File: src/rtl/keypad_scanner.sv
// 4x3 matrix keypad scanner: column drive, 2-flop row sync, debounce, one-hot key report.
// Optional macro KEY_REPEAT_EN adds auto-repeat reports while a key stays held.
module keypad_scanner #(
  parameter int SCAN_DIV   = 16,
  parameter int DEB_CNT    = 8,
  parameter int REPEAT_CNT = 4096
) (
  input  logic        clk,
  input  logic        rst,
  input  logic [3:0]  row,
  output logic [2:0]  col,
  output logic [11:0] scan_data,
  output logic        valid
);

  localparam int DIV_W = $clog2(SCAN_DIV);
  localparam int DEB_W = $clog2(DEB_CNT);

  typedef enum logic [1:0] {
    ST_SCAN     = 2'd0,
    ST_DEBOUNCE = 2'd1,
    ST_REPORT   = 2'd2,
    ST_RELEASE  = 2'd3
  } state_t;

  if (SCAN_DIV < 4 || DEB_CNT < 2 || REPEAT_CNT < 2) begin : g_param_check
    $error("keypad_scanner: SCAN_DIV>=4, DEB_CNT>=2, REPEAT_CNT>=2 required");
  end

  state_t             state_r, state_s;
  logic [3:0]         row_meta_r, row_sync_r;
  logic [2:0]         col_r, col_s;
  logic [DIV_W-1:0]   div_r, div_s;
  logic [DEB_W-1:0]   deb_r, deb_s;
  logic [DEB_W-1:0]   rel_r, rel_s;
  logic [1:0]         cand_row_r, cand_row_s;
  logic [1:0]         cand_col_r, cand_col_s;
  logic [11:0]        scan_data_r, scan_data_s;
  logic               valid_r, valid_s;
  logic               cand_bit_s;
`ifdef KEY_REPEAT_EN
  localparam int REP_W = $clog2(REPEAT_CNT);
  logic [REP_W-1:0]   rep_r, rep_s;
`endif

  function automatic logic [1:0] lowest_row(input logic [3:0] r);
    if (r[0])      lowest_row = 2'd0;
    else if (r[1]) lowest_row = 2'd1;
    else if (r[2]) lowest_row = 2'd2;
    else           lowest_row = 2'd3;
  endfunction

  function automatic logic [1:0] col_index(input logic [2:0] c);
    case (c)
      3'b001:  col_index = 2'd0;
      3'b010:  col_index = 2'd1;
      3'b100:  col_index = 2'd2;
      default: col_index = 2'd0;
    endcase
  endfunction

  // A corrupted (non one-hot) column recovers to the first column.
  function automatic logic [2:0] next_col(input logic [2:0] c);
    case (c)
      3'b001:  next_col = 3'b010;
      3'b010:  next_col = 3'b100;
      default: next_col = 3'b001;
    endcase
  endfunction

  function automatic logic [11:0] key_code(input logic [1:0] r, input logic [1:0] c);
    logic [3:0] idx;
    idx      = {2'b00, r} * 4'd3 + {2'b00, c};
    key_code = 12'd1 << idx;
  endfunction

  assign cand_bit_s = row_sync_r[cand_row_r];

  // Row synchronizer for the asynchronous keypad inputs.
  always_ff @(posedge clk or negedge rst) begin
    if (!rst) begin
      row_meta_r <= 4'h0;
      row_sync_r <= 4'h0;
    end else begin
      row_meta_r <= row;
      row_sync_r <= row_meta_r;
    end
  end

  // Next-state and next-output logic for the scan/debounce/report/release FSM.
  always_comb begin
    state_s     = state_r;
    col_s       = col_r;
    div_s       = div_r;
    deb_s       = deb_r;
    rel_s       = rel_r;
    cand_row_s  = cand_row_r;
    cand_col_s  = cand_col_r;
    scan_data_s = scan_data_r;
    valid_s     = 1'b0;
`ifdef KEY_REPEAT_EN
    rep_s       = rep_r;
`endif
    case (state_r)
      ST_SCAN: begin
        if (div_r == DIV_W'(SCAN_DIV - 1)) begin
          div_s = {DIV_W{1'b0}};
          if (row_sync_r != 4'h0) begin
            cand_row_s = lowest_row(row_sync_r);
            cand_col_s = col_index(col_r);
            deb_s      = {DEB_W{1'b0}};
            state_s    = ST_DEBOUNCE;
          end else begin
            col_s = next_col(col_r);
          end
        end else begin
          div_s = div_r + DIV_W'(1);
        end
      end
      ST_DEBOUNCE: begin
        if (cand_bit_s) begin
          if (deb_r == DEB_W'(DEB_CNT - 1)) begin
            state_s     = ST_REPORT;
            scan_data_s = key_code(cand_row_r, cand_col_r);
            valid_s     = 1'b1;
          end else begin
            deb_s = deb_r + DEB_W'(1);
          end
        end else begin
          state_s = ST_SCAN;
          col_s   = next_col(col_r);
          div_s   = {DIV_W{1'b0}};
        end
      end
      ST_REPORT: begin
        state_s = ST_RELEASE;
        rel_s   = {DEB_W{1'b0}};
`ifdef KEY_REPEAT_EN
        rep_s   = REP_W'(1);
`endif
      end
      ST_RELEASE: begin
        if (row_sync_r == 4'h0) begin
          if (rel_r == DEB_W'(DEB_CNT - 1)) begin
            state_s = ST_SCAN;
            col_s   = next_col(col_r);
            div_s   = {DIV_W{1'b0}};
          end else begin
            rel_s = rel_r + DEB_W'(1);
          end
        end else begin
          rel_s = {DEB_W{1'b0}};
        end
`ifdef KEY_REPEAT_EN
        // rep_r counts clocks since the last pulse, so repeats land REPEAT_CNT apart.
        if (cand_bit_s) begin
          if (rep_r == REP_W'(REPEAT_CNT - 1)) begin
            valid_s = 1'b1;
            rep_s   = {REP_W{1'b0}};
          end else begin
            rep_s = rep_r + REP_W'(1);
          end
        end else begin
          rep_s = {REP_W{1'b0}};
        end
`endif
      end
      default: begin
        state_s = ST_SCAN;
        col_s   = 3'b001;
        div_s   = {DIV_W{1'b0}};
      end
    endcase
  end

  // FSM state, counters and registered outputs.
  always_ff @(posedge clk or negedge rst) begin
    if (!rst) begin
      state_r     <= ST_SCAN;
      col_r       <= 3'b001;
      div_r       <= {DIV_W{1'b0}};
      deb_r       <= {DEB_W{1'b0}};
      rel_r       <= {DEB_W{1'b0}};
      cand_row_r  <= 2'd0;
      cand_col_r  <= 2'd0;
      scan_data_r <= 12'h000;
      valid_r     <= 1'b0;
`ifdef KEY_REPEAT_EN
      rep_r       <= {REP_W{1'b0}};
`endif
    end else begin
      state_r     <= state_s;
      col_r       <= col_s;
      div_r       <= div_s;
      deb_r       <= deb_s;
      rel_r       <= rel_s;
      cand_row_r  <= cand_row_s;
      cand_col_r  <= cand_col_s;
      scan_data_r <= scan_data_s;
      valid_r     <= valid_s;
`ifdef KEY_REPEAT_EN
      rep_r       <= rep_s;
`endif
    end
  end

  assign col       = col_r;
  assign scan_data = scan_data_r;
  assign valid     = valid_r;

endmodule

File: config.mk
export PLATFORM = asap7
export DESIGN_NAME = keypad_scanner
export DESIGN_NICKNAME = d
export VERILOG_FILES = /design/src/rtl/keypad_scanner.sv
export SDC_FILE = /design/constraint.sdc
export NUM_CORES = 1
export LEC_CHECK = 0
export ABC_AREA = 1
export BUFFER_PORTS_ARGS = -buffer_cell BUFx2_ASAP7_75t_R
export CAP_MARGIN = 20
export CELL_PAD_IN_SITES_DETAIL_PLACEMENT = 2
export CELL_PAD_IN_SITES_GLOBAL_PLACEMENT = 2
export CORE_MARGIN = 2
export CORE_UTILIZATION = 45
export CORNER = TC
export CTS_BUF_LIST = BUFx4_ASAP7_75t_R
export CTS_CLUSTER_DIAMETER = 30
export DETAILED_ROUTE_END_ITERATION = 12
export HOLD_SLACK_MARGIN = 8.0
export PLACE_DENSITY_LB_ADDON = 0.1
export SLEW_MARGIN = 10
export SYNTH_ARGS = -nofsm -noshare
export SYNTH_HDL_FRONTEND = slang
export SYNTH_SLANG_ARGS = --single-unit
File: constraint.sdc
# times in ps, capacitances in fF
create_clock -name clk -period 580 [get_ports clk]
set_clock_uncertainty 20 [all_clocks]
set_input_delay 116 -clock clk [delete_from_list [all_inputs] [get_ports clk]]
set_output_delay 116 -clock clk [all_outputs]
set_load 1 [all_outputs]
==> summary.txt, run 1 <==
Placement
  – Hpwl dp: between 400 and 500 um
  – Pre-CTS setup slack: 226.2 ps
  – Routability Congestion: ~0.55
  – Port Buffers: 21

Layout
  – N_diodes: 0
  – Register cell area after layout: about 15 um2
  – Nets: between 300 and 400
  – Layout cell share with drive strength beyond 1: 0.1824
  – Commonest non-fill, non-tap cell in the layout: INVx1
  – Commonest non-fill, non-tap cells in the layout: INVx1 (45), DFFASRHQNx1 (40), TIEHIx1 (40)
  – Area grow syn2layout: 15.55%
  – # fillers: 488
  – Finished Core Util: 0.5509
  – Multi-input gate area: between 10 and 15 um2

Critical path
  – Register-to-register setup slack: 222 ps
  – Crit path capture type: register
  – Critical Path Max Stage Delay: around 110 ps
  – CP delay by family, top: simple AND/OR/NAND/NOR gates
  – CP Launch Type: register
  – WS Path Type: reg2reg
  – Critical path origin: cand_row_r[0]
  – Req. time, crit path: ~610 ps
  – Reg2reg start: cand_row_r[0]
  – Slowest cell on crit path: DFFASRHQNx1
  – Data arrival time of the critical path: just under 400 ps
  – R2R depth: 7
  – Reg2reg end: scan_data[3]
  – Buf/Inv on CP: 1
  – Max FO, Critical Path: 21
  – Cell breakdown of the critical path: NOR2x1 -> INVx1 -> AOI21x1 -> OAI21x1 -> NOR2x2 -> NAND2x1 -> OAI22x1

Floorplan
  – DIE HEIGHT: between 10 and 15 um
  – Core ar.: between 60 and 70 um2
  – I/O Pins: 22
  – # rows: 30
  – Die X: ~13 um
  – Initial Util: 0.4767
  – DIE AREA: approximately 160 um2

Power and ir drop
  – Final Power: between 200 and 250 uW
  – Leak: 0.02398 uW
  – Max VDD drop: about 0.0016 V
  – Pwr Density: 6549 nW/um2

Timing
  – Final Cycle Share: 0.6179
  – RSZ-0062 raised after global routing: no
  – Max-slew violations: 0
  – Worst Slack Setup Final: about 220 ps
  – Final TNS setup: 0 ps
  – Crit path time final: 358.4 ps
  – Worst-margin pin slew: 177.6 ps
  – Fmax achieved: roughly 2.8 GHz
  – Setup-failing EPs final: 0
  – Slew margin rel.: 0.4450
  – Final hold vios: 0

Clock tree
  – Hold-fix buffers at CTS: 0
  – Clk sinks: 40
  – Resize count post-CTS: 0
  – CTS tree: done
  – Post-CTS setup buffer count: 0
  – Clock transition at the registers of the reported paths: 22 ps
  – TritonCTS buffer count: 5
  – CTS Buffer Depth: 2
  – H-tree depth: 2
  – CTS root buffer: BUFx4
  – Worst-Skew Late Latency: between 50 and 60 ps

Logic synthesis
  – Cells after Synth: 234
  – Unique cell type count in the Yosys netlist: 26
  – Post-synthesis register bit count: 40
  – Synth Area per Inst: between 0.1 and 0.15 um2
  – Synthesized cell area: 32.53 um2
  – Ranking of synthesized cells by area: DFFASRHQNx1 (47%), NOR2x1 (8.9%), INVx1 (6.1%)
  – Synth warnings: 1
  – Ys async rst share: 1.000
  – Seq/Total Area, Yosys: 0.4662
  – Synth top area share: 0.4662
  – Yosys top cell by area: DFFASRHQNx1
  – Primary FF master, synth: DFFASRHQNx1

Route
  – DR iter-0 viols: between 60 and 70
  – Post-route ant nets: 0
  – DR pass1 iterations: 3
  – Vias/cell: 5.691
  – Vias post-DR: 2,026
  – Post-route DRC: 0
  – WL/cell: 1.624 um
  – Total Routed Length: 578 um

Global routing
  – Largest net degree at the start of global routing: slightly above 40
  – Global-route wire length before repair: between 900 and 1000 um
  – Vias in the first global route: around 2,000
  – Grt ovf: 0
  – GR Util All Layers: 0.04844

Min path
  – WHS Endpoint: row_sync_r[3]
  – HP Class: reg2reg
  – Worst Hold Launch: row_meta_r[3]
  – Hold Path Stages: 1

Outcome
  – Status: finished, final reports clean

Run
  – Max-cap violations: 0
-- area by class of cell --
cell class	instances	area share
tap	60	0.04655
sequential	40	0.4034
clock inverter	1	0.001552
timing repair buffer	21	0.04073
inverter	48	0.05702
multi-input combinational	139	0.3852
clock buffer	7	0.01901
tie	40	0.04655
-- synthesized netlist by cell type (2+ instances only) --
cell type,n
INVx1,45
DFFASRHQNx1,40
NOR2x1,33
AO21x1,18
NAND2x1,16
OAI21x1,12
AND3x1,11
AOI21x1,9
AND2x2,7
NAND3x1,6
OAI22x1,6
XOR2x2,4
INVx2,3
NOR2x2,3
OR3x1,3
AND4x1,2
BUFx3,2
BUFx4f,2
BUFx6f,2
NAND2x2,2
OA21x2,2
XNOR2x2,2
-- worst register-to-register path: stages, from the launching register on --
cell and delay [ps]:
DFFASRHQNx1 108, NOR2x1 39, INVx1 18, AOI21x1 16, OAI21x1 30, NOR2x2 51
NAND2x1 50, OAI22x1 21
-- power by group --
part / switching (uW) / internal, uW / leakage, uW
clock: 25.0 / 22.1 / 0.000887
sequential: 15.3 / 72.9 / 0.00623
combinational: 69.5 / 41.4 / 0.0169
-- how the worst max path moves through the flow --
stage | end | slack (ps) | cells after the start
floorplan | col[0] | 300 | 7
global placement | scan_data[7] | 233 | 7
detailed placement | scan_data[3] | 226 | 7
CTS | scan_data[3] | 220 | 7
global route | scan_data[3] | 205 | 7
finish | scan_data[3] | 222 | 7
-- layer usage --
metal	global-route usage	routed length [um]	vias up
M3	0.1058	304	66
M1	-	-	808
M4	0.01796	40	11
M2	0.09692	218	1141
M5	0.01307	15	0
M7	0	0	-
M6	0	0	0
-- kinds of logic (layout without fill, tap and decap cells) --
group                  after synthesis  in the layout  synth area share
XOR/XNOR                             6              6           0.02958
flip-flops                          40             40            0.4662
AO/OA/AOI/OAI                       48             48            0.1614
AND/OR/NAND/NOR                     85             85            0.2541
other                                1             40          0.001345
buffers and inverters               54             77           0.08740
-- sequential cells by signal, summed over array words and instances (netlist names) --
| register | cells |
|---|---|
| cand_col_r | 2 |
| cand_row_r | 2 |
| col | 3 |
| deb_r | 3 |
| div_r | 4 |
| rel_r | 3 |
| row_meta_r | 4 |
| row_sync_r | 4 |
| scan_data | 12 |
| state_r | 2 |
| valid | 1 |
-- per-stage QoR --
stage	hold WS, ps	std cells	area (um2)
after floorplan	26.63	273	34.23
after global placement	26.58	348	36.81
after detailed placement	27.42	348	36.81
after CTS	25.21	356	37.59
after global routing	26.58	356	37.59
final	24.56	356	37.59
Note: power is estimated with default switching activity, not from simulation.
==> run 2, diff against run 1 <==
--- a/config.mk
+++ b/config.mk
@@ -11,7 +11,7 @@
 export CELL_PAD_IN_SITES_DETAIL_PLACEMENT = 2
 export CELL_PAD_IN_SITES_GLOBAL_PLACEMENT = 2
 export CORE_MARGIN = 2
-export CORE_UTILIZATION = 45
+export CORE_UTILIZATION = 37
 export CORNER = TC
 export CTS_BUF_LIST = BUFx4_ASAP7_75t_R
 export CTS_CLUSTER_DIAMETER = 30
==> constraint.sdc (replaced) <==
# times in ps, capacitances in fF
create_clock -name clk -period 325 [get_ports clk]
set_clock_uncertainty 20 [all_clocks]
set_input_delay 65 -clock clk [delete_from_list [all_inputs] [get_ports clk]]
set_output_delay 65 -clock clk [all_outputs]
set_load 1 [all_outputs]
==> run 2 against run 1 <==
Compared with the run above:
- setup slack lost 200 ps
- first-iteration DRC count down 47%
- final area increased by 4.2%
- hold slack got worse by 9.7 ps
- total power up 79%
- global-route usage is 0.54 points lower
- final cell count up 6.7%
- largest power group unchanged
- highest routed layer unchanged
==> summary.txt, run 2 (same netlist as run 1, synthesis figures left out) <==
Route
  – Post-route DRC: 0 (unchanged)
  – WL/cell: 1.563 um (was 1.624 um)
  – Total Routed Length: 594 um (was 578 um)
  – Vias post-DR: 2,052 (was 2,026)
  – DR iter-0 viols: 33 (was 62)
  – Post-route ant nets: 0 (unchanged)
  – Vias/cell: 5.400 (was 5.691)
  – DR pass1 iterations: 2 (was 3)

Timing
  – Final TNS setup: 0 ps (unchanged)
  – Slew margin rel.: 0.6267 (was 0.4450)
  – Fmax achieved: 3.321 GHz (was 2.791 GHz)
  – Worst-margin pin slew: 119.4 ps (was 177.6 ps)
  – Final Cycle Share: 0.9264 (was 0.6179)
  – RSZ-0062 raised after global routing: no (unchanged)
  – Final hold vios: 0 (unchanged)
  – Max-slew violations: 0 (unchanged)
  – Setup-failing EPs final: 0 (unchanged)
  – Hold WS: 14.91 ps (was 24.56 ps)
  – Crit path time final: 301.1 ps (was 358.4 ps)

Critical path
  – Setup crit end: scan_data[7] (was scan_data[3])
  – R2R depth: 8 (was 7)
  – WS Path Type: reg2reg (unchanged)
  – Reg2reg start: cand_row_r[0] (unchanged)
  – CP Launch Type: register (unchanged)
  – Req. time, crit path: 355 ps (was 608 ps)
  – Max FO, Critical Path: 21 (unchanged)
  – Data arrival time of the critical path: 331 ps (was 386 ps)
  – Critical path origin: cand_row_r[0] (unchanged)
  – Register-to-register setup slack: 24 ps (was 222 ps)
  – Reg2reg end: scan_data[7] (was scan_data[3])
  – Crit path capture type: register (unchanged)

Global routing
  – GR Util All Layers: 0.04304 (was 0.04844)
  – GR Layer Usage M3: 0.09636 (was 0.1058)
  – Global-route wire length before repair: 1018 um (was 971 um)
  – GRT M2 Usage: 0.08371 (was 0.09692)
  – Largest net degree at the start of global routing: 25 (was 41)
  – Top Usage Layer GRT: M3 (unchanged)
  – Vias in the first global route: 2,212 (was 2,039)
  – Grt ovf: 0 (unchanged)
  – Grt M4 use: 0.01742 (was 0.01796)

Floorplan
  – Die X: 13.38 um (was 12.50 um)
  – DIE HEIGHT: 13.38 um (was 12.50 um)
  – DIE AREA: 178.9 um2 (was 156.3 um2)
  – I/O Pins: 22 (unchanged)
  – # rows: 34 (was 30)
  – Initial Util: 0.3815 (was 0.4767)
  – Core ar.: 85.26 um2 (was 68.23 um2)

Layout
  – Max reg flops: 12 (unchanged)
  – N_diodes: 0 (unchanged)
  – Layout cell share with drive strength beyond 1: 0.2244 (was 0.1824)
  – Commonest non-fill, non-tap cell in the layout: INVx1 (unchanged)
  – Commonest non-fill, non-tap cells in the layout: INVx1 (45), DFFASRHQNx1 (40), TIEHIx1 (40) (unchanged)
  – Area grow syn2layout: 20.44% (was 15.55%)
  – Nets: 317 (was 301)

Outcome
  – Status: finished, final reports clean (unchanged)

Clock tree
  – CTS root buffer: BUFx4 (unchanged)
  – CTS tree: done (unchanged)
  – Worst-Skew Late Latency: 57 ps (was 55 ps)
  – Clock transition at the registers of the reported paths: 25 ps (was 22 ps)
  – Clk sinks: 40 (unchanged)
  – Post-CTS setup buffer count: 0 (unchanged)
  – TritonCTS buffer count: 5 (unchanged)
  – H-tree depth: 2 (unchanged)
  – CTS Buffer Depth: 2 (unchanged)
  – Resize count post-CTS: 0 (unchanged)

Power and ir drop
  – Max VDD drop: 0.002871 V (was 0.001574 V)
  – Leak: 0.02585 uW (was 0.02398 uW)
  – Pwr Density: 11,240 nW/um2 (was 6549 nW/um2)

Placement
  – Port Buffers: 21 (unchanged)
  – Hpwl dp: 475.1 um (was 475.6 um)
  – Routability Congestion: 0.5355 (was 0.5489)

Run
  – Max-cap violations: 0 (unchanged)

Min path
  – HP Class: in2async (was reg2reg)
run 2: per-stage QoR:
| step | utilization | instance area [um2] | cells | setup WS (ps) | power [uW] |
|---|---|---|---|---|---|
| after floorplan | - | 34.23 | 273 | 44.69 | 335.0 |
| after global placement | 0.4431 | 37.78 | 363 | 24.63 | 360.4 |
| after detailed placement | 0.4431 | 37.78 | 363 | 21.06 | 362.0 |
| after CTS | 0.4595 | 39.18 | 380 | 20.16 | 446.9 |
| after global routing | 0.4595 | 39.18 | 380 | 7.856 | 464.3 |
| final | 0.4595 | 39.18 | 380 | 23.91 | 440.5 |
run 2: cell type report:
cell class / instances / area [um2]
flip-flops and latches: 40 / 15.16
inverters: 48 / 2.143
fillers: 576 / 46.09
multi-input cells: 139 / 14.48
clock buffers: 5 / 0.5103
well taps: 68 / 1.983
repair buffers: 37 / 2.916
tie cells: 40 / 1.750
clock inverters: 3 / 0.2333
run 2: layer usage:
| metal | vias to the layer above | wire length [um] |
|---|---|---|
| M2 | 1153 | 230 |
| M5 | 0 | 9 |
| M7 | - | 0 |
| M4 | 12 | 35 |
| M1 | 840 | - |
| M6 | 0 | 0 |
| M3 | 47 | 319 |
run 2: worst min path at each step:
stage,endpoint,depth (start not counted)
floorplan,col[0],0
global placement,row_sync_r[3],1
detailed placement,row_sync_r[3],1
CTS,scan_data[0],2
global route,row_meta_r[3],3
finish,scan_data[2],2
run 2: critical path, stage by stage, from the launching register on:
cell,delay (ps)
DFFASRHQNx1,86
NOR2x1,29
INVx1,16
AOI21x1,15
OAI21x1,30
NOR2x2,15
BUFx6f,30
NAND2x1,32
OAI22x1,18
run 2: repair_timing:
item                                   4_1_cts  5_1_grt
setup endpoints to repair                    0        0
hold buffers                                 9        0
endpoints found under the hold margin       26        0
run 2: report_power, final:
part	switching, uW	internal, uW
clock network	50.7	31.7
registers	25.4	130
logic	125	77.9
==> run 3, diff against run 2 <==
--- a/config.mk
+++ b/config.mk
@@ -11,7 +11,7 @@
 export CELL_PAD_IN_SITES_DETAIL_PLACEMENT = 2
 export CELL_PAD_IN_SITES_GLOBAL_PLACEMENT = 2
 export CORE_MARGIN = 2
-export CORE_UTILIZATION = 37
+export CORE_UTILIZATION = 36
 export CORNER = TC
 export CTS_BUF_LIST = BUFx4_ASAP7_75t_R
 export CTS_CLUSTER_DIAMETER = 30
==> run 3 against run 2 <==
Compared with the run above:
- combinational power increased by 3%
- sequential cell count unchanged
- die area increased by 1.9%
- hold slack got worse by 2.9 ps
- via count decreased by 0.24%
- sequential power about the same
- first-iteration DRC count decreased by 12%
- final cell count increased by 0.26%
- count of clock-buffer cells in the layout increased by 1
- critical path type unchanged
- highest routed layer unchanged
==> summary.txt, run 3 (same netlist as run 1, synthesis figures left out) <==
Outcome
  – Status: finished, final reports clean (unchanged)

Floorplan
  – Core ar.: 86.75 um2 (was 85.26 um2)
  – # rows: 34 (unchanged)
  – Initial Util: 0.3750 (was 0.3815)
  – Die X: 13.51 um (was 13.38 um)
  – DIE AREA: 182.4 um2 (was 178.9 um2)
  – DIE HEIGHT: 13.51 um (was 13.38 um)
  – I/O Pins: 22 (unchanged)

Route
  – Vias post-DR: 2,047 (was 2,052)
  – Post-route DRC: 0 (unchanged)
  – Vias/cell: 5.373 (was 5.400)
  – WL/cell: 1.554 um (was 1.563 um)
  – DR pass1 iterations: 3 (was 2)
  – Total Routed Length: 592 um (was 594 um)
  – DR iter-0 viols: 29 (was 33)
  – Post-route ant nets: 0 (unchanged)

Layout
  – Post-Layout Inst Area: 39.22 um2 (was 39.18 um2)
  – Max reg flops: 12 (unchanged)
  – Area grow syn2layout: 20.57% (was 20.44%)
  – Nets: 319 (was 317)
  – Layout cell share with drive strength beyond 1: 0.2268 (was 0.2244)
  – N_diodes: 0 (unchanged)
  – Non-Filler Instances: 381 (was 380)
  – Commonest non-fill, non-tap cells in the layout: INVx1 (45), DFFASRHQNx1 (40), TIEHIx1 (40) (unchanged)
  – Commonest non-fill, non-tap cell in the layout: INVx1 (unchanged)

Timing
  – Final Cycle Share: 0.9289 (was 0.9264)
  – Final TNS setup: 0 ps (unchanged)
  – Setup-failing EPs final: 0 (unchanged)
  – Max-slew violations: 0 (unchanged)
  – Worst-margin pin slew: 87.07 ps (was 119.4 ps)
  – Slew margin rel.: 0.7279 (was 0.6267)
  – Crit path time final: 301.9 ps (was 301.1 ps)
  – RSZ-0062 raised after global routing: no (unchanged)
  – Fmax achieved: 3.312 GHz (was 3.321 GHz)
  – Final hold vios: 0 (unchanged)

Clock tree
  – Clock transition at the registers of the reported paths: 23 ps (was 25 ps)
  – H-tree depth: 2 (unchanged)
  – CTS root buffer: BUFx4 (unchanged)
  – Resize count post-CTS: 0 (unchanged)
  – Post-CTS setup buffer count: 0 (unchanged)
  – TritonCTS buffer count: 5 (unchanged)
  – CTS tree: done (unchanged)
  – Clk sinks: 40 (unchanged)
  – CTS Buffer Depth: 2 (unchanged)
  – Worst-Skew Late Latency: 56 ps (was 57 ps)
  – Hold-fix buffers at CTS: 9 (unchanged)

Placement
  – Dpl cells: 365 (was 363)
  – Routability Congestion: 0.5524 (was 0.5355)
  – Port Buffers: 21 (unchanged)
  – Placed instance area: 37.89 um2 (was 37.78 um2)
  – Hpwl dp: 490.2 um (was 475.1 um)

Global routing
  – Grt ovf: 0 (unchanged)
  – Vias in the first global route: 2,167 (was 2,212)
  – Global-route wire length before repair: 1008 um (was 1018 um)
  – GR Util All Layers: 0.04197 (was 0.04304)
  – Largest net degree at the start of global routing: 21 (was 25)

Critical path
  – Register-to-register setup slack: 23 ps (was 24 ps)
  – Critical Path Max Stage Delay: 85 ps (was 86 ps)
  – Crit path capture type: register (unchanged)
  – CP Launch Type: register (unchanged)
  – Req. time, crit path: 346 ps (was 355 ps)
  – WS Path Type: reg2reg (unchanged)
  – Most used cell, CP: NOR2x1
  – Data arrival time of the critical path: 323 ps (was 331 ps)
  – Max FO, Critical Path: 20 (was 21)
  – CP delay by family, top: flip-flops (unchanged)
  – Cell breakdown of the critical path: NOR2x1 -> INVx1 -> AOI21x1 -> OAI21x1 -> NOR2x2 -> BUFx6f -> NOR2x1 -> AO21x1 (was NOR2x1 -> INVx1 -> AOI21x1 -> OAI21x1 -> NOR2x2 -> BUFx6f -> NAND2x1 -> OAI22x1)
  – Buf/Inv on CP: 2 (unchanged)
  – Slowest cell on crit path: DFFASRHQNx1 (unchanged)

Min path
  – HP Class: in2async (unchanged)

Power and ir drop
  – Max VDD drop: 0.002304 V (was 0.002871 V)
  – Final Power: 441.0 uW (was 440.5 uW)
  – Pwr Density: 11,240 nW/um2 (about the same)
  – Leak: 0.02580 uW (was 0.02585 uW)

Run
  – Max-cap violations: 0 (unchanged)
-- run 3: worst paths after layout --
| kind | startpoint | end | cells past startpoint |
|---|---|---|---|
| max | cand_row_r[0] | scan_data[2] | 8 |
| min | rst | scan_data[0] | 2 |
| max reg2reg | cand_row_r[0] | scan_data[2] | 8 |
| min reg2reg | row_meta_r[2] | row_sync_r[2] | 1 |
| max in group asynchronous | rst | cand_row_r[0] | 3 |
| min in group clk | row[1] | row_meta_r[1] | 3 |
-- run 3: per-layer routing --
layer / vias to the layer above / part of all wire / wire length [um] / GRT usage
M7: - / 0 / 0 / 0
M6: 0 / 0 / 0 / 0
M5: 0 / 0.024 / 14 / 0.01141
M4: 13 / 0.049 / 29 / 0.01442
M3: 41 / 0.53 / 315 / 0.09499
M2: 1150 / 0.39 / 233 / 0.08134
M1: 843 / - / - / -
-- run 3: cell type report --
cell class,instances,area (um2)
Fill cell,589,47.53
Sequential cell,40,15.16
Multi-Input combinational cell,139,14.48
Timing Repair Buffer,39,3.033
Inverter,48,2.143
Tap cell,68,1.983
Tie cell,40,1.750
Clock buffer,6,0.6124
Clock inverter,1,0.05832
-- run 3: through the flow --
step | worst slack, ps | hold slack (ps) | util
floorplan | 44.69 | 18.33 | -
global placement | 28.68 | 26.84 | 0.4368
detailed placement | 24.10 | 27.50 | 0.4368
CTS | 22.25 | 12.68 | 0.4521
global route | 8.046 | 12.86 | 0.4521
finish | 23.11 | 11.97 | 0.4521
-- run 3: where the power goes --
group | switching (uW) | internal (uW) | total (uW)
Combinational | 128 | 80.4 | 209
Clock | 45.5 | 34.2 | 79.7
Sequential | 22.5 | 130 | 152
